$ cat src/rtl/uart_ahb_bridge_pkg.sv
// Shared constants for the UART-to-AHB bridge: frame opcodes, AHB encodings,
// FSM state encoding and the oversampling phases used by the uart core.
package uart_ahb_bridge_pkg;

    localparam logic [7:0] OP_WRITE = 8'h57;  // 'W'
    localparam logic [7:0] OP_READ  = 8'h52;  // 'R'
    localparam logic [7:0] RSP_OK   = 8'h4B;  // 'K'
    localparam logic [7:0] RSP_ERR  = 8'h45;  // 'E'

    localparam logic [1:0] HTRANS_IDLE   = 2'b00;
    localparam logic [1:0] HTRANS_NONSEQ = 2'b10;
    localparam logic [2:0] HSIZE_WORD    = 3'b010;

    // uart core runs 8 baud ticks per bit; RX samples near mid-bit
    localparam logic [2:0] UART_LAST_TICK = 3'd7;
    localparam logic [2:0] UART_MID_TICK  = 3'd2;

    typedef enum logic [2:0] {
        ST_IDLE,
        ST_GET_ADDR,
        ST_GET_DATA,
        ST_BUS_ADDR,
        ST_BUS_DATA,
        ST_SEND
    } state_t;

    function automatic logic is_opcode(input logic [7:0] b);
        return (b == OP_WRITE) || (b == OP_READ);
    endfunction

endpackage

$ cat src/rtl/uart_ahb_bridge_uart.sv
// 8N1 uart core: fractional baud accumulator, 8x oversampled receiver and a
// transmitter with a busy flag. Reset is synchronous, active-low.
module uart_ahb_bridge_uart
    import uart_ahb_bridge_pkg::*;
(
    input  logic        CLK_I,
    input  logic        RST_N_I,
    input  logic [10:0] ADD_I,
    input  logic        RX_I,
    output logic        TX_O,
    output logic [7:0]  RX_DATA_O,
    output logic        RX_VALID_O,
    input  logic [7:0]  TX_DATA_I,
    input  logic        TX_VALID_I,
    output logic        TX_BUSY_O
);

    logic [10:0] acc_reg;
    logic [11:0] acc_sum;
    logic        tick;

    logic [1:0]  rx_sync_reg;
    logic        rx_active_reg;
    logic [2:0]  rx_tick_reg;
    logic [3:0]  rx_bit_reg;
    logic [7:0]  rx_shift_reg;
    logic [7:0]  rx_data_reg;
    logic        rx_valid_reg;

    logic [9:0]  tx_shift_reg;
    logic [2:0]  tx_tick_reg;
    logic [3:0]  tx_bit_reg;
    logic        tx_busy_reg;

    assign acc_sum = {1'b0, acc_reg} + {1'b0, ADD_I};
    assign tick    = acc_sum[11];

    always_ff @(posedge CLK_I) begin
        if (!RST_N_I) acc_reg <= '0;
        else          acc_reg <= acc_sum[10:0];
    end

    // bit 0 is the start bit, 1..8 data (LSB first), 9 the stop bit
    always_ff @(posedge CLK_I) begin
        if (!RST_N_I) begin
            rx_sync_reg   <= 2'b11;
            rx_active_reg <= 1'b0;
            rx_tick_reg   <= '0;
            rx_bit_reg    <= '0;
            rx_shift_reg  <= '0;
            rx_data_reg   <= '0;
            rx_valid_reg  <= 1'b0;
        end else begin
            rx_sync_reg  <= {rx_sync_reg[0], RX_I};
            rx_valid_reg <= 1'b0;
            if (tick) begin
                if (!rx_active_reg) begin
                    if (!rx_sync_reg[1]) begin
                        rx_active_reg <= 1'b1;
                        rx_tick_reg   <= '0;
                        rx_bit_reg    <= '0;
                    end
                end else begin
                    rx_tick_reg <= rx_tick_reg + 3'd1;
                    if (rx_tick_reg == UART_MID_TICK) begin
                        rx_bit_reg <= rx_bit_reg + 4'd1;
                        if (rx_bit_reg == 4'd0) begin
                            if (rx_sync_reg[1]) rx_active_reg <= 1'b0;
                        end else if (rx_bit_reg == 4'd9) begin
                            rx_active_reg <= 1'b0;
                            if (rx_sync_reg[1]) begin
                                rx_valid_reg <= 1'b1;
                                rx_data_reg  <= rx_shift_reg;
                            end
                        end else begin
                            rx_shift_reg <= {rx_sync_reg[1], rx_shift_reg[7:1]};
                        end
                    end
                end
            end
        end
    end

    always_ff @(posedge CLK_I) begin
        if (!RST_N_I) begin
            tx_shift_reg <= '1;
            tx_tick_reg  <= '0;
            tx_bit_reg   <= '0;
            tx_busy_reg  <= 1'b0;
        end else if (!tx_busy_reg) begin
            if (TX_VALID_I) begin
                tx_shift_reg <= {1'b1, TX_DATA_I, 1'b0};
                tx_tick_reg  <= '0;
                tx_bit_reg   <= '0;
                tx_busy_reg  <= 1'b1;
            end
        end else if (tick) begin
            tx_tick_reg <= tx_tick_reg + 3'd1;
            if (tx_tick_reg == UART_LAST_TICK) begin
                tx_shift_reg <= {1'b1, tx_shift_reg[9:1]};
                tx_bit_reg   <= tx_bit_reg + 4'd1;
                if (tx_bit_reg == 4'd9) tx_busy_reg <= 1'b0;
            end
        end
    end

    assign TX_O       = tx_busy_reg ? tx_shift_reg[0] : 1'b1;
    assign TX_BUSY_O  = tx_busy_reg;
    assign RX_DATA_O  = rx_data_reg;
    assign RX_VALID_O = rx_valid_reg;

endmodule

$ cat src/rtl/uart_ahb_bridge.sv
// UART-framed AHB initiator: 'W' addr data / 'R' addr frames become single
// 32-bit NONSEQ transfers; the result is returned as 'K', 'E' or 4 data bytes.
module uart_ahb_bridge
    import uart_ahb_bridge_pkg::*;
#(
    parameter logic [10:0] CLK_ADD = 11'd629,
    parameter logic [23:0] TIMEOUT = 24'd1000000
) (
    input  logic        HCLK_I,
    input  logic        HRESET_I,
    input  logic        RX_I,
    output logic        TX_O,
    output logic [31:0] HADDR_O,
    output logic [1:0]  HTRANS_O,
    output logic        HWRITE_O,
    output logic [2:0]  HSIZE_O,
    output logic [31:0] HWDATA_O,
    input  logic [31:0] HRDATA_I,
    input  logic        HREADY_I,
    input  logic        HRESP_I,
    output logic        BUSY_O
);

    logic [7:0]  rx_data;
    logic        rx_valid;
    logic        tx_busy;

    state_t      state_reg;
    logic [1:0]  byte_cnt_reg;
    logic [23:0] timeout_cnt_reg;
    logic        is_write_reg;
    logic [31:0] addr_reg;
    logic [31:0] data_reg;
    logic [31:0] haddr_reg;
    logic [31:0] hwdata_reg;
    logic        hwrite_reg;
    logic [31:0] resp_reg;
    logic        err_reg;
    logic        tx_valid_reg;
    logic [7:0]  tx_data_reg;
    logic        guard_reg;
    logic        last_byte;

    uart_ahb_bridge_uart u_uart (
        .CLK_I      (HCLK_I),
        .RST_N_I    (~HRESET_I),
        .ADD_I      (CLK_ADD),
        .RX_I       (RX_I),
        .TX_O       (TX_O),
        .RX_DATA_O  (rx_data),
        .RX_VALID_O (rx_valid),
        .TX_DATA_I  (tx_data_reg),
        .TX_VALID_I (tx_valid_reg),
        .TX_BUSY_O  (tx_busy)
    );

    assign last_byte = err_reg || is_write_reg || (byte_cnt_reg == 2'd3);

    always_ff @(posedge HCLK_I) begin
        if (HRESET_I) begin
            state_reg       <= ST_IDLE;
            byte_cnt_reg    <= '0;
            timeout_cnt_reg <= '0;
            is_write_reg    <= 1'b0;
            addr_reg        <= '0;
            data_reg        <= '0;
            haddr_reg       <= '0;
            hwdata_reg      <= '0;
            hwrite_reg      <= 1'b0;
            resp_reg        <= '0;
            err_reg         <= 1'b0;
            tx_valid_reg    <= 1'b0;
            tx_data_reg     <= '0;
            guard_reg       <= 1'b0;
        end else begin
            tx_valid_reg <= 1'b0;
            case (state_reg)
                ST_IDLE: begin
                    if (rx_valid && is_opcode(rx_data)) begin
                        state_reg       <= ST_GET_ADDR;
                        is_write_reg    <= (rx_data == OP_WRITE);
                        byte_cnt_reg    <= '0;
                        timeout_cnt_reg <= '0;
                    end
                end
                ST_GET_ADDR, ST_GET_DATA: begin
                    // timeout wins; a coincident byte is re-parsed as an opcode
                    if (timeout_cnt_reg == TIMEOUT - 24'd1) begin
                        byte_cnt_reg    <= '0;
                        timeout_cnt_reg <= '0;
                        if (rx_valid && is_opcode(rx_data)) begin
                            state_reg    <= ST_GET_ADDR;
                            is_write_reg <= (rx_data == OP_WRITE);
                        end else begin
                            state_reg <= ST_IDLE;
                        end
                    end else if (rx_valid) begin
                        timeout_cnt_reg <= '0;
                        if (state_reg == ST_GET_ADDR) addr_reg <= {addr_reg[23:0], rx_data};
                        else                          data_reg <= {data_reg[23:0], rx_data};
                        if (byte_cnt_reg == 2'd3) begin
                            byte_cnt_reg <= '0;
                            if (state_reg == ST_GET_ADDR && is_write_reg) begin
                                state_reg <= ST_GET_DATA;
                            end else begin
                                state_reg  <= ST_BUS_ADDR;
                                hwrite_reg <= is_write_reg;
                                haddr_reg  <= (state_reg == ST_GET_ADDR) ?
                                              {addr_reg[23:0], rx_data} : addr_reg;
                                if (is_write_reg) hwdata_reg <= {data_reg[23:0], rx_data};
                            end
                        end else begin
                            byte_cnt_reg <= byte_cnt_reg + 2'd1;
                        end
                    end else begin
                        timeout_cnt_reg <= timeout_cnt_reg + 24'd1;
                    end
                end
                ST_BUS_ADDR: begin
                    if (HREADY_I) begin
                        state_reg    <= ST_BUS_DATA;
                        byte_cnt_reg <= '0;
                    end
                end
                ST_BUS_DATA: begin
                    if (HREADY_I) begin
                        state_reg    <= ST_SEND;
                        byte_cnt_reg <= '0;
                        resp_reg     <= HRDATA_I;
                        err_reg      <= HRESP_I;
                        guard_reg    <= 1'b0;
                    end
                end
                ST_SEND: begin
                    // the guard cycle lets the core's busy flag catch up
                    if (tx_valid_reg) begin
                        guard_reg <= 1'b1;
                        if (last_byte) begin
                            state_reg    <= ST_IDLE;
                            byte_cnt_reg <= '0;
                        end else begin
                            byte_cnt_reg <= byte_cnt_reg + 2'd1;
                            resp_reg     <= {resp_reg[23:0], 8'h00};
                        end
                    end else if (guard_reg) begin
                        guard_reg <= 1'b0;
                    end else if (!tx_busy) begin
                        tx_valid_reg <= 1'b1;
                        tx_data_reg  <= err_reg      ? RSP_ERR :
                                        is_write_reg ? RSP_OK  : resp_reg[31:24];
                    end
                end
                default: state_reg <= ST_IDLE;
            endcase
        end
    end

    assign HTRANS_O = (state_reg == ST_BUS_ADDR) ? HTRANS_NONSEQ : HTRANS_IDLE;
    assign HADDR_O  = haddr_reg;
    assign HWRITE_O = hwrite_reg;
    assign HWDATA_O = hwdata_reg;
    assign HSIZE_O  = HSIZE_WORD;
    assign BUSY_O   = (state_reg != ST_IDLE);

endmodule

$ cat config.mk
export PLATFORM = ihp-sg13g2
export DESIGN_NAME = uart_ahb_bridge
export DESIGN_NICKNAME = d
export VERILOG_FILES = /design/src/rtl/uart_ahb_bridge_pkg.sv /design/src/rtl/uart_ahb_bridge_uart.sv /design/src/rtl/uart_ahb_bridge.sv
export SDC_FILE = /design/constraint.sdc
export NUM_CORES = 1
export LEC_CHECK = 0
export BUFFER_PORTS_ARGS = -buffer_cell sg13g2_buf_4
export CAP_MARGIN = 20
export CORE_ASPECT_RATIO = 1.2
export CORE_UTILIZATION = 40
export DETAILED_ROUTE_END_ITERATION = 7
export SETUP_SLACK_MARGIN = 0.15
export SYNTH_ARGS = -nofsm -noshare
export SYNTH_HDL_FRONTEND = slang
export SYNTH_SLANG_ARGS = --single-unit
$ cat constraint.sdc
create_clock -name HCLK_I -period 3.6 [get_ports HCLK_I]
set_clock_uncertainty 0.05 [all_clocks]
set_input_delay 0.18 -clock HCLK_I [delete_from_list [all_inputs] [get_ports HCLK_I]]
set_output_delay 0.18 -clock HCLK_I [all_outputs]
set_load 0.01 [all_outputs]
==> flow_results.org, run 1 <==
** Critical path
- Reg-to-Reg Start :: timeout_cnt_reg[20]
- The largest individual stage delay along the critical path comes from the cell sg13g2_nor4_2.
- At the worst endpoint, the required time is ~3700 ps.
- The worst register-to-register path ends at HWDATA_O[22].
- Reg2Reg Setup Slack :: 1360 ps
- Data arrival, critical path :: ~2400 ps
- The critical path goes through nor4_2, nand4_1, nor4_2, or4_1, buf_1, buf_1, nand2_2, a21oi_2.
- Peak per-stage delay on the critical path :: about 410 ps
- The critical path contains buffers and inverters numbering 2 combined.
- Setup Crit Path Kind :: flip-flop to flip-flop
- STA classifies the critical path endpoint as a flip-flop.
- Counting cells, the worst reg-to-reg path comes to 8.
- Critical path launch point type :: flip-flop
- Largest driver fanout on the critical path :: 8
- In this design, the largest share of critical-path delay is due to simple AND/OR/NAND/NOR gates.

** Clocking
- TritonCTS built the clock tree.
- Number of levels the H-tree was split into :: 3
- Setup bufs post-CTS :: 0
- TritonCTS buffer count :: 41
- Worst skew pair latency :: about 300 ps
- CTS clock-pin slew for the worst setup and hold paths :: around 20 ps
- In this run the clock root is driven by a sg13g2_buf_8.
- No sink is reached through more buffers than the 3 on the longest clock path.
- Sinks on the clock net :: 249

** Timing
- In this run the tightest slew margin relative to its limit is 0.781.
- Post-route worst hold slack :: 27.5 ps
- In the finished design, the share of the clock period the worst path needs comes to 0.621.
- Worst setup slack after layout :: 1360 ps
- The total count of max-transition violations in the final report came to 0.
- Worst-Margin Slew :: 549 ps
- Highest Clock Rate :: 447 MHz
- Final number of setup-violating endpoints :: 0
- The final-report hold violation count came to 0.
- Final worst path period need :: ~2200 ps
- Max-fanout violation count :: 0
- Fin Setup TNS :: 0 ps
- Setup repair after global routing left no endpoint under its margin.

** Route
- Routed Wire Length :: 39.7 mm
- DRC violations left :: 0
- Iteration-0 DRC Markers :: ~530
- Iteration count of the initial detailed-routing pass :: 5
- Dividing the detail-routed wire length by the instance count gives between 20 and 25 um.
- The routed layout has 9,990 vias.
- Post-DRT Antenna Nets :: 0
- Dividing the detail-routed via count by the number of cells gives 5.64.

** Job
- MaxCap Viol Count :: 0

** Synth
- Distinct cell type count of the synthesized netlist :: 38
- The share of the Yosys chip area taken by registers is 0.531.
- Yosys instantiated no cell more often than sg13g2_dfrbpq_1.
- Number of instances in the synthesized netlist :: 1,382
- Sorting the synthesized cells by area gives the leading types as sg13g2_dfrbpq_1, sg13g2_nand2_1, sg13g2_a21oi_1.
- In this run, synthesis produced a sequential element count of about 250.
- Among all flip-flop cells after synthesis, the most frequent one is sg13g2_dfrbpq_1.
- sg13g2_dfrbpq_1 takes more of the synthesized area than any other cell.
- For this run, the number of Yosys warnings is 1.
- Avg Synthesized Cell Area :: around 17 um2
- Of the post-synthesis cell area, the dominant cell type holds 0.531.
- The commonest cells after synthesis are sg13g2_dfrbpq_1, sg13g2_nand2_1, sg13g2_nor2_1, sg13g2_a21oi_1, sg13g2_buf_1.
- Syn Std Cell Area :: 0.0230 mm2

** Placed design
- Once placement completed, the tool counted placed cells totaling 1,718.
- Number of I/O port buffers :: 104
- DP Area :: 0.0259 mm2
- Routability-driven placement finished with a final weighted congestion of 0.510.
- The wire-length estimate of the detail-placed layout is 30.4 mm.
- Before CTS, the worst setup slack after placement is 1370 ps.

** Floorplan
- The floorplan step defined a die boundary enclosing 0.0755 mm2.
- The die is 254 um wide.
- The core region is around 0.057 mm2.
- Across the placement rows, the number of tap cells is 0.
- The floorplan step set the die height to just under 300 um.
- Ports placed on the boundary :: around 110
- Initial Utilization :: 0.403
- The floorplan has ~70 rows.

** Global route
- Pin count of the biggest net entering global routing :: 9
- Tot GR Track Use :: 0.0698
- The first global-routing pass estimated 64.5 mm of wire.
- Number of antenna violations at the first check in global routing :: 0
- The number of global-route vias before repair came to slightly above 10k.
- Total congestion overflow after global routing :: 0

** Pwr
- Total power :: 6.34 mW
- Maximum vdd ir drop :: 28.9 mV
- Power per standard cell area :: 228 mW/mm2
- Static power due to leakage :: 1970 nW

** Layout
- Post-layout instance count excluding filler cells :: 1,770
- The area growth from synthesis to layout is 21.0%.
- At the end of the flow the core is filled with cells to 0.488.
- In the final layout, the share of cells above drive strength 1 is 0.123.
- At the end of the flow, the number of nets in the layout was approximately 1.8k.
- Ant diodes :: 0
- Post-route cell area :: 0.0278 mm2

** Worst hold path
- The tightest min-delay check is of the primary input to flip-flop type.
- Min-Delay Endpoint :: resp_reg[3]
- Along the worst hold path, the cell count comes to 3.
- Worst Min Path Start :: HRDATA_I[3]

** Status
- Run status :: finished, final reports clean
[repair_timing]
item,in CTS,in global routing
hold buffers,9,0
gates resized for setup,0,0
setup endpoints to repair,0,0
hold endpoints to repair,12,0
[cell usage in the layout, fill, tap and decap left out, drive strengths merged, types with 13 or more instances in the layout]
cell    instances
buf           265
tiehi         250
dfrbpq        249
nand2         223
a21oi         159
nor2          153
nor3           97
mux2           50
and2           40
nand3          36
o21ai          30
a221oi         29
inv            25
nor2b          23
nand4          21
nand2b         17
nor4           14
nand3b         13
[routing by layer]
metal | vias up | global-route usage | wire length (um)
Metal4 | 0 | 0 | 941
Metal5 | - | 0 | 0
Metal1 | 5423 | - | -
Metal3 | 133 | 0.110 | 17400
Metal2 | 4434 | 0.176 | 21400
[kinds of logic after synthesis]
logic type | after synthesis | synth area share
compound gates | 236 | 0.109
xor+xnor | 13 | 0.00821
buf+inv | 162 | 0.0596
flops | 249 | 0.531
mux | 50 | 0.0395
other cells | 2 | 0.000632
simple gates | 670 | 0.252
[worst min-delay path, cell delays in order]
cell,delay (ps)
sg13g2_buf_4,60
sg13g2_nand3_1,40
sg13g2_a21oi_1,60
[power by group]
| part | total (mW) | switching (mW) | internal [mW] |
|---|---|---|---|
| Clock | 2.33 | 0.812 | 1.51 |
| Sequential | 3.77 | 0.0120 | 3.76 |
| Combinational | 0.234 | 0.144 | 0.0895 |
[worst max-delay path by stage]
stage                                    from            to  slack, ps  cells after the start
final                     timeout_cnt_reg[20]  HWDATA_O[22]       1360                      8
after global routing       timeout_cnt_reg[0]  HWDATA_O[22]       1210                      8
after CTS                 timeout_cnt_reg[23]  HWDATA_O[22]       1370                      8
after detailed placement  timeout_cnt_reg[20]  HWDATA_O[22]       1370                      8
after global placement    timeout_cnt_reg[20]  HWDATA_O[17]       1430                      8
after floorplan            timeout_cnt_reg[4]  HWDATA_O[14]       2060                     10
[cell type report]
cell class,instances,area (um2)
clock buffer,42,1710
clock inverter,1,5.44
fill,3270,29200
inverter,24,132
multi-input combinational,969,9390
sequential,249,12200
tie,253,1840
timing repair buffer,232,2520
Note: power is estimated with default switching activity, not from simulation.
==> run 2: changes to the inputs <==
--- a/config.mk
+++ b/config.mk
@@ -5,6 +5,7 @@
 export SDC_FILE = /design/constraint.sdc
 export NUM_CORES = 1
 export LEC_CHECK = 0
+export ABC_AREA = 1
 export BUFFER_PORTS_ARGS = -buffer_cell sg13g2_buf_4
 export CAP_MARGIN = 20
 export CORE_ASPECT_RATIO = 1.2
==> constraint.sdc (replaced) <==
create_clock -name HCLK_I -period 2 [get_ports HCLK_I]
set_clock_uncertainty 0.05 [all_clocks]
set_input_delay 0.1 -clock HCLK_I [delete_from_list [all_inputs] [get_ports HCLK_I]]
set_output_delay 0.1 -clock HCLK_I [all_outputs]
set_load 0.01 [all_outputs]
==> run 2 against run 1 <==
Net effect: fmax is 25% higher; register-to-register slack worse by 1200 ps; combinational power grew to 5.0 times the previous value; flip-flop and latch count stayed put; critical endpoint is now timeout_cnt_reg[21].
==> flow_results.org, run 2 <==
** Route
- Iteration count of the initial detailed-routing pass :: 4 (was 5)
- Post-DRT Antenna Nets :: 0 (unchanged)
- The aggregate routed wire length came to 37.3 mm (was 39.7 mm).
- Iteration-0 DRC Markers :: 461 (was 529)
- The detailed-route vias per instance was 5.37 (was 5.64).
- The routed length per instance came to 20.4 um (was 22.4 um).
- The number of DRC violations after detailed routing came to 0 (unchanged).
- The via count is 9,812 (was 9,990).

** Clocking
- The H-tree depth is 3 (unchanged).
- The number of buffers created by CTS was 41 (unchanged).
- The clock slew seen by the registers of the worst setup and hold paths came to 30 ps (was 20 ps).
- The TritonCTS clock tree is built (unchanged).
- Sinks on the clock net :: 249 (unchanged)
- The clock latency at the later pin of the worst-skew pair came to 290 ps (was 300 ps).
- The maximum clock path buffer count was 3 (unchanged).
- The buffer cell driving the clock tree root is sg13g2_buf_8 (unchanged).

** Timing
- Max transition margin :: 0.880 (was 0.781)
- Highest Clock Rate :: 558 MHz (was 447 MHz)
- The number of setup violations in the final report came to 0 (unchanged).
- Fin crit share :: 0.897 (was 0.621)
- The worst-case hold slack is 55.2 ps (was 27.5 ps).
- Fin Setup TNS :: 0 ps (unchanged)
- The total count of max-transition violations in the final report is 0 (unchanged).
- Unrepaired setup endpoints after global routing :: yes (was no)
- Final worst path period need :: 1790 ps (was 2240 ps)
- The number of max-fanout violations in the final report was 0 (unchanged).
- Worst-Margin Slew :: 300 ps (was 549 ps)
- Final hold violation count :: 0 (unchanged)

** Floorplan
- Width of the die :: 245 um (was 254 um)
- The number of tap cells inserted is 0 (unchanged).
- Rows :: 66 (was 69)
- The initial standard-cell utilization of the core was 0.404 (was 0.403).
- Die height :: 287 um (was 298 um)
- The area enclosed by the die boundary came to 0.0701 mm2 (was 0.0755 mm2).
- Core outline area :: 0.0522 mm2 (was 0.0570 mm2)
- Ports placed on the boundary :: 109 (unchanged)

** Global route
- The number of global-route vias before repair was 9,817 (was 10.2k).
- The pin count of the biggest net entering global routing was 9 (unchanged).
- The overall overflow remaining after global route was 0 (unchanged).
- Number of antenna violations at the first check in global routing :: 0 (unchanged)
- The overall routing resource usage came to 0.0692 (was 0.0698).
- Global-route wire length before repair :: 59.5 mm (was 64.5 mm)

** Critical path
- The required time reported for the critical path endpoint came to 2120 ps (was 3720 ps).
- The critical-path maximum fanout is 4 (was 8).
- Data arrival, critical path :: 1910 ps (was 2350 ps)
- Critical path launch point type :: flip-flop (unchanged)
- Category of the worst setup path capture point :: flip-flop (unchanged)
- The kind of critical path was flip-flop to flip-flop (unchanged).

** Placed design
- The placed wire-length estimate came to 28.2 mm (was 30.4 mm).
- The total of buffers placed on input and output ports came to 104 (unchanged).
- Number of cells in the design after placement :: 1,725 (was 1,718)
- The placer's final routability congestion estimate is 0.518 (was 0.510).

** Layout
- The number of nets in the layout came to 1,863 (was 1,807).
- Fraction of final layout cells with drive strength greater than 1 :: 0.124 (was 0.123)
- Layout overhead on the synthesized area :: 29.9% (was 21.0%)
- The core occupancy in the finished layout came to 0.525 (was 0.488).
- The leading cell type in the layout, fill and taps excluded is sg13g2_tiehi (unchanged).
- The number of inserted diodes came to 0 (unchanged).
- Most used cells in the layout excluding fill and tap cells :: sg13g2_tiehi, sg13g2_o21ai_1, sg13g2_dfrbpq_1 (was sg13g2_tiehi, sg13g2_dfrbpq_1, sg13g2_nand2_1)
- The post-layout instance count excluding filler cells was 1,826 (was 1,770).

** Pwr
- The leakage power total was 1700 nW (was 1970 nW).
- Power per standard cell area :: 452 mW/mm2 (was 228 mW/mm2)
- The maximum vdd drop came to 9.79 mV (was 28.9 mV).

** Synth
- The part of the Yosys area used for sequential elements was 0.578 (was 0.531).
- Dominant cells by area after synthesis :: sg13g2_dfrbpq_1, sg13g2_o21ai_1, sg13g2_a21oi_1 (was sg13g2_dfrbpq_1, sg13g2_nand2_1, sg13g2_a21oi_1)
- Syn Std Cell Area :: 0.0211 mm2 (was 0.0230 mm2)
- Number of instances in the synthesized netlist :: 1,323 (was 1,382)
- Post-synth top cells: sg13g2_dfrbpq_1, sg13g2_o21ai_1, sg13g2_a21oi_1, sg13g2_inv_1, sg13g2_nand2_1 (was sg13g2_dfrbpq_1, sg13g2_nand2_1, sg13g2_nor2_1, sg13g2_a21oi_1, sg13g2_buf_1).
- Avg Synthesized Cell Area :: 15.9 um2 (was 16.6 um2)
- Most used flip-flop cell after synthesis :: sg13g2_dfrbpq_1 (unchanged)
- Portion of synthesized cell area occupied by the leading cell type :: 0.578 (was 0.531)
- Cell accounting for the most synthesized area :: sg13g2_dfrbpq_1 (unchanged)
- Distinct cell type count of the synthesized netlist :: 34 (was 38)
- The number of synthesized register bits was 249 (unchanged).
- The synthesis warning total is 1 (unchanged).

** Worst hold path
- The class of the tightest hold or removal check is primary input to flip-flop (unchanged).

** Status
- Run status: finished, final reports clean (unchanged).

** Job
- MaxCap Viol Count :: 0 (unchanged)
-- run 2: cell count changes after synthesis, sizes merged, moves of 13 or more --
cell,change
nand3,-14
o21ai,+219
mux2,-46
nor3,-66
a21oi,+80
nor2,-93
nand2,-105
inv,+154
buf,-46
and2,-38
a221oi,-20
nand4,-13
-- run 2: what timing repair did --
item	CTS	global route
pin swaps	0	16
hold buffers	26	0
setup buffers	4	28
endpoints found under the setup margin	38	150
hold endpoints to repair	26	0
resized for setup	2	36
-- run 2: worst max-delay path, stage by stage, from the launching register on --
cell	delay [ps]
sg13g2_dfrbpq_2	200
sg13g2_nand2_2	80
sg13g2_nor3_2	110
sg13g2_nand4_1	130
sg13g2_buf_2	120
sg13g2_nor3_2	90
sg13g2_nand3_1	150
sg13g2_nor3_2	150
sg13g2_nand3_1	110
sg13g2_buf_4	100
sg13g2_nor2_2	100
sg13g2_nand2_2	90
sg13g2_nand2_2	40
sg13g2_nand3_1	90
sg13g2_a21oi_2	70
-- run 2: cell families after synthesis --
family,share of synthesized area
xor+xnor,0.00206
other cells,0.000688
mux,0.00344
flops,0.578
compound gates,0.220
buf+inv,0.0796
simple gates,0.116
-- run 2: cell type report --
class,instances,area [um2]
clock inverter,1,5.44
clock buffer,42,1710
inverter,178,985
fill,2977,24800
tie,253,1840
sequential,249,12200
multi-input combinational,802,7270
timing repair buffer,301,3410
-- run 2: report_power, final --
| group | internal (mW) | switching, mW |
|---|---|---|
| logic | 0.403 | 0.769 |
| registers | 6.97 | 0.0737 |
| clock network | 2.72 | 1.44 |
| total | 10.1 | 2.28 |
-- run 2: metal layers --
| layer | up-vias | GRT usage | wire length [um] |
|---|---|---|---|
| Metal5 | - | 0 | 6 |
| Metal4 | 2 | 0.000308 | 933 |
| Metal3 | 170 | 0.109 | 16300 |
| Metal2 | 4266 | 0.173 | 20100 |
| Metal1 | 5374 | - | - |
-- run 2: path summary, 6_finish.rpt --
check                                         from                  end  slack [ps]  depth (start not counted)
worst max-delay path            timeout_cnt_reg[1]  timeout_cnt_reg[21]         210                         14
worst min-delay path                      HREADY_I              err_reg          60                          3
worst max register to register  timeout_cnt_reg[1]  timeout_cnt_reg[21]         210                         14
worst min register to register   u_uart.acc_reg[0]    u_uart.acc_reg[0]         230                          1
-- run 2: metrics by stage --
stage	instance area [um2]	power, mW	setup slack [ps]
after global placement	24900	8.14	187
after global routing	27400	12.8	87.3
final	27400	12.4	207
after detailed placement	24900	8.17	121
after floorplan	22900	7.85	404
after CTS	27100	12.4	161
==> run 3: changes to the inputs <==
--- a/config.mk
+++ b/config.mk
@@ -11,6 +11,8 @@
 export CORE_ASPECT_RATIO = 1.2
 export CORE_UTILIZATION = 40
 export DETAILED_ROUTE_END_ITERATION = 7
+export MAX_ROUTING_LAYER = Metal4
+export PLACE_DENSITY = 0.68
 export SETUP_SLACK_MARGIN = 0.15
 export SYNTH_ARGS = -nofsm -noshare
 export SYNTH_HDL_FRONTEND = slang
==> run 3 against run 2 <==
Net effect: clock-buffer cell count unchanged; largest cell class unchanged; total power up 0.30%; utilization about the same; global-route usage up 2.6 points; routed wire length up 0.16%; critical path depth down 1; sequential power about the same; critical path type unchanged; first-iteration DRC count down 8.7%; critical endpoint is now timeout_cnt_reg[17]; combinational power about the same; highest routed layer is now Metal4; design area about the same.
==> flow_results.org, run 3 (synthesized netlist as in run 2, its figures left out) <==
** Floorplan
- Rows :: 66 (unchanged)
- Initial Utilization :: 0.404 (unchanged)
- Area of the die :: 0.0701 mm2 (unchanged)
- Ports placed on the boundary :: 109 (unchanged)
- Core outline area :: 0.0522 mm2 (unchanged)
- Die height :: 287 um (unchanged)
- Well-Tap Cells :: 0 (unchanged)
- The horizontal extent of the die is 245 um (unchanged).

** Route
- Post-DRT Antenna Nets :: 0 (unchanged)
- Iteration-0 DRC Markers :: 421 (was 461)
- Routed Wire Length :: 37.4 mm (was 37.3 mm)
- The detailed-route vias per instance came to 5.38 (was 5.37).
- The number of DRC violations after detailed routing was 0 (unchanged).
- Wire per inst :: 20.4 um (about the same)
- Total number of vias :: 9,848 (was 9,812)
- Iteration count of the initial detailed-routing pass :: 5 (was 4)

** Layout
- The post-layout instance count excluding filler cells was 1,829 (was 1,826).
- Most used cells in the layout excluding fill and tap cells: sg13g2_tiehi, sg13g2_o21ai_1, sg13g2_dfrbpq_1 (unchanged).
- The number of inserted diodes came to 0 (unchanged).
- Fraction of final layout cells with drive strength greater than 1 :: 0.124 (about the same)
- Layout overhead on the synthesized area :: 29.8% (was 29.9%)
- Net count of the finished layout :: 1,866 (was 1,863)
- The leading cell type in the layout, fill and taps excluded is sg13g2_tiehi (unchanged).

** Critical path
- The type of element launching the critical path is a flip-flop (unchanged).
- Category of the worst setup path capture point :: flip-flop (unchanged)
- The required time reported for the critical path endpoint came to 2110 ps (was 2120 ps).
- Largest driver fanout on the critical path :: 4 (unchanged)
- Register-to-Register Path Depth :: 13 (was 14)
- The number of stages on the worst setup path is 13 (was 14).
- In this design, the critical path's most frequently occurring cell is sg13g2_nor3_2.
- Cell with the largest stage delay on the worst path :: sg13g2_dfrbpq_2 (unchanged)
- Buffers and inverters on the worst path :: 3 (was 2)
- Cell-by-cell trace of the critical path :: nand3_1, nor3_2, buf_1, nand4_1, buf_2, nor3_2, nand4_1, nor3_2, buf_1, nand2_2, nand2b_1, nand3_1, a21oi_1 (was nand2_2, nor3_2, nand4_1, buf_2, nor3_2, nand3_1, nor3_2, nand3_1, buf_4, nor2_2, nand2_2, nand2_2, nand3_1, a21oi_2)
- The largest incremental delay on the critical path came to 190 ps (was 200 ps).
- Data arrival, critical path :: 1960 ps (was 1910 ps)
- The kind of critical path was flip-flop to flip-flop (unchanged).
- The cell type group with the largest total delay on the critical path was simple AND/OR/NAND/NOR gates (unchanged).

** Timing
- The worst setup margin came to 157 ps (was 207 ps).
- The final worst-path cycle share came to 0.921 (was 0.897).
- The aggregate negative setup slack is 0 ps (unchanged).
- The transition time at the pin with the least slew margin was 327 ps (was 300 ps).
- The number of setup violations in the final report came to 0 (unchanged).
- Unrepaired setup endpoints after global routing :: yes (unchanged)
- The maximum operating frequency is 543 MHz (was 558 MHz).
- The final-report hold violation count is 0 (unchanged).
- The number of max-fanout violations in the final report was 0 (unchanged).
- Final worst path period need :: 1840 ps (was 1790 ps)
- Final count of pins violating max slew :: 0 (unchanged)
- The worst slew margin relative to its limit was 0.869 (was 0.880).

** Clocking
- Cell chosen for the clock root :: sg13g2_buf_8 (unchanged)
- The number of buffers created by CTS was 41 (unchanged).
- Sinks on the clock net :: 249 (unchanged)
- The H-tree depth was 3 (unchanged).
- TritonCTS clock tree :: built (unchanged)
- The clock slew seen by the registers of the worst setup and hold paths was 20 ps (was 30 ps).
- The maximum clock path buffer count came to 3 (unchanged).
- Worst skew pair latency :: 300 ps (was 290 ps)

** Global route
- The first-pass GRT wire length was 59.5 mm (about the same).
- The pin count of the biggest net entering global routing was 9 (unchanged).
- The number of global-route vias before repair came to 9,811 (was 9,817).
- Total congestion overflow after global routing :: 0 (unchanged)
- Tot GR Track Use :: 0.0950 (was 0.0692)
- The initial antenna violation count is 0 (unchanged).

** Status
- Run status: finished, final reports clean (unchanged).

** Pwr
- Power per standard cell area :: 453 mW/mm2 (was 452 mW/mm2)
- The maximum vdd drop was 7.92 mV (was 9.79 mV).
- Static power due to leakage :: 1710 nW (was 1700 nW)

** Job
- The max-capacitance violation count came to 0 (unchanged).

** Placed design
- Number of cells in the design after placement :: 1,727 (was 1,725)
- The placed wire-length estimate is 28.0 mm (was 28.2 mm).
- Number of I/O port buffers :: 104 (unchanged)
- The placer's final routability congestion estimate is 0.647 (was 0.518).
- The worst slack after detailed placement is 115 ps (was 121 ps).

** Worst hold path
- The hold path depth came to 3 (unchanged).
- The class of the tightest hold or removal check is primary input to flip-flop (unchanged).
run 3: changes by cell type in the layout (fill, tap and decap cells not counted), moves of 2 or more:
cell           before  now
sg13g2_buf_1      132  135
sg13g2_buf_2       23   21
sg13g2_buf_4      112  119
sg13g2_buf_8       17   13
sg13g2_nor3_1      23   25
sg13g2_nor3_2       8    6
run 3: metal layers:
metal   global-route usage  wire length, um  vias to the layer above
Metal5                   -                0                        -
Metal4                   0             1030                        0
Metal3               0.106            15900                      188
Metal2               0.177            20400                     4285
Metal1                   -                -                     5375
run 3: power breakdown:
group	switching [mW]	total [mW]	internal, mW
Clock	1.45	4.17	2.72
Combinational	0.780	1.20	0.424
Sequential	0.0685	7.04	6.97
run 3: worst min-delay path: cells and delay by family:
| kind | cells | cell delay (ps) |
|---|---|---|
| compound gates | 1 | 90 |
| buf+inv | 1 | 70 |
| simple gates | 1 | 100 |
run 3: metrics by stage:
| stage | hold slack, ps | util | instance area, um2 | power (mW) |
|---|---|---|---|---|
| 2_1_floorplan | 147 | - | 22900 | 7.85 |
| 3_3_place_gp | 205 | 0.476 | 24800 | 8.14 |
| 3_5_place_dp | 215 | 0.476 | 24800 | 8.16 |
| 4_1_cts | 25.6 | 0.517 | 27000 | 12.4 |
| 5_1_grt | 42.2 | 0.525 | 27400 | 12.8 |
| 6_report | 46.6 | 0.525 | 27400 | 12.4 |
run 3: area by class of cell:
cell class	count	area (um2)
Clock inverter	1	5.44
Timing Repair Buffer	304	3400
Multi-Input combinational cell	802	7260
Tie cell	253	1840
Clock buffer	42	1710
Fill cell	2932	24800
Sequential cell	249	12200
Inverter	178	982
run 3: path summary, 6_finish.rpt:
kind | startpoint | to | slack [ps]
worst max register to register | timeout_cnt_reg[1] | timeout_cnt_reg[17] | 160
worst min register to register | u_uart.acc_reg[0] | u_uart.acc_reg[0] | 220
worst max-delay path | timeout_cnt_reg[1] | timeout_cnt_reg[17] | 160
worst min-delay path | HREADY_I | err_reg | 50
run 3: repair_timing:
action	4_1_cts	5_1_grt
pin swaps	0	18
resized for setup	0	40
endpoints found under the setup margin	14	156
endpoints found under the hold margin	25	0
setup buffers	2	32
hold buffers	25	0
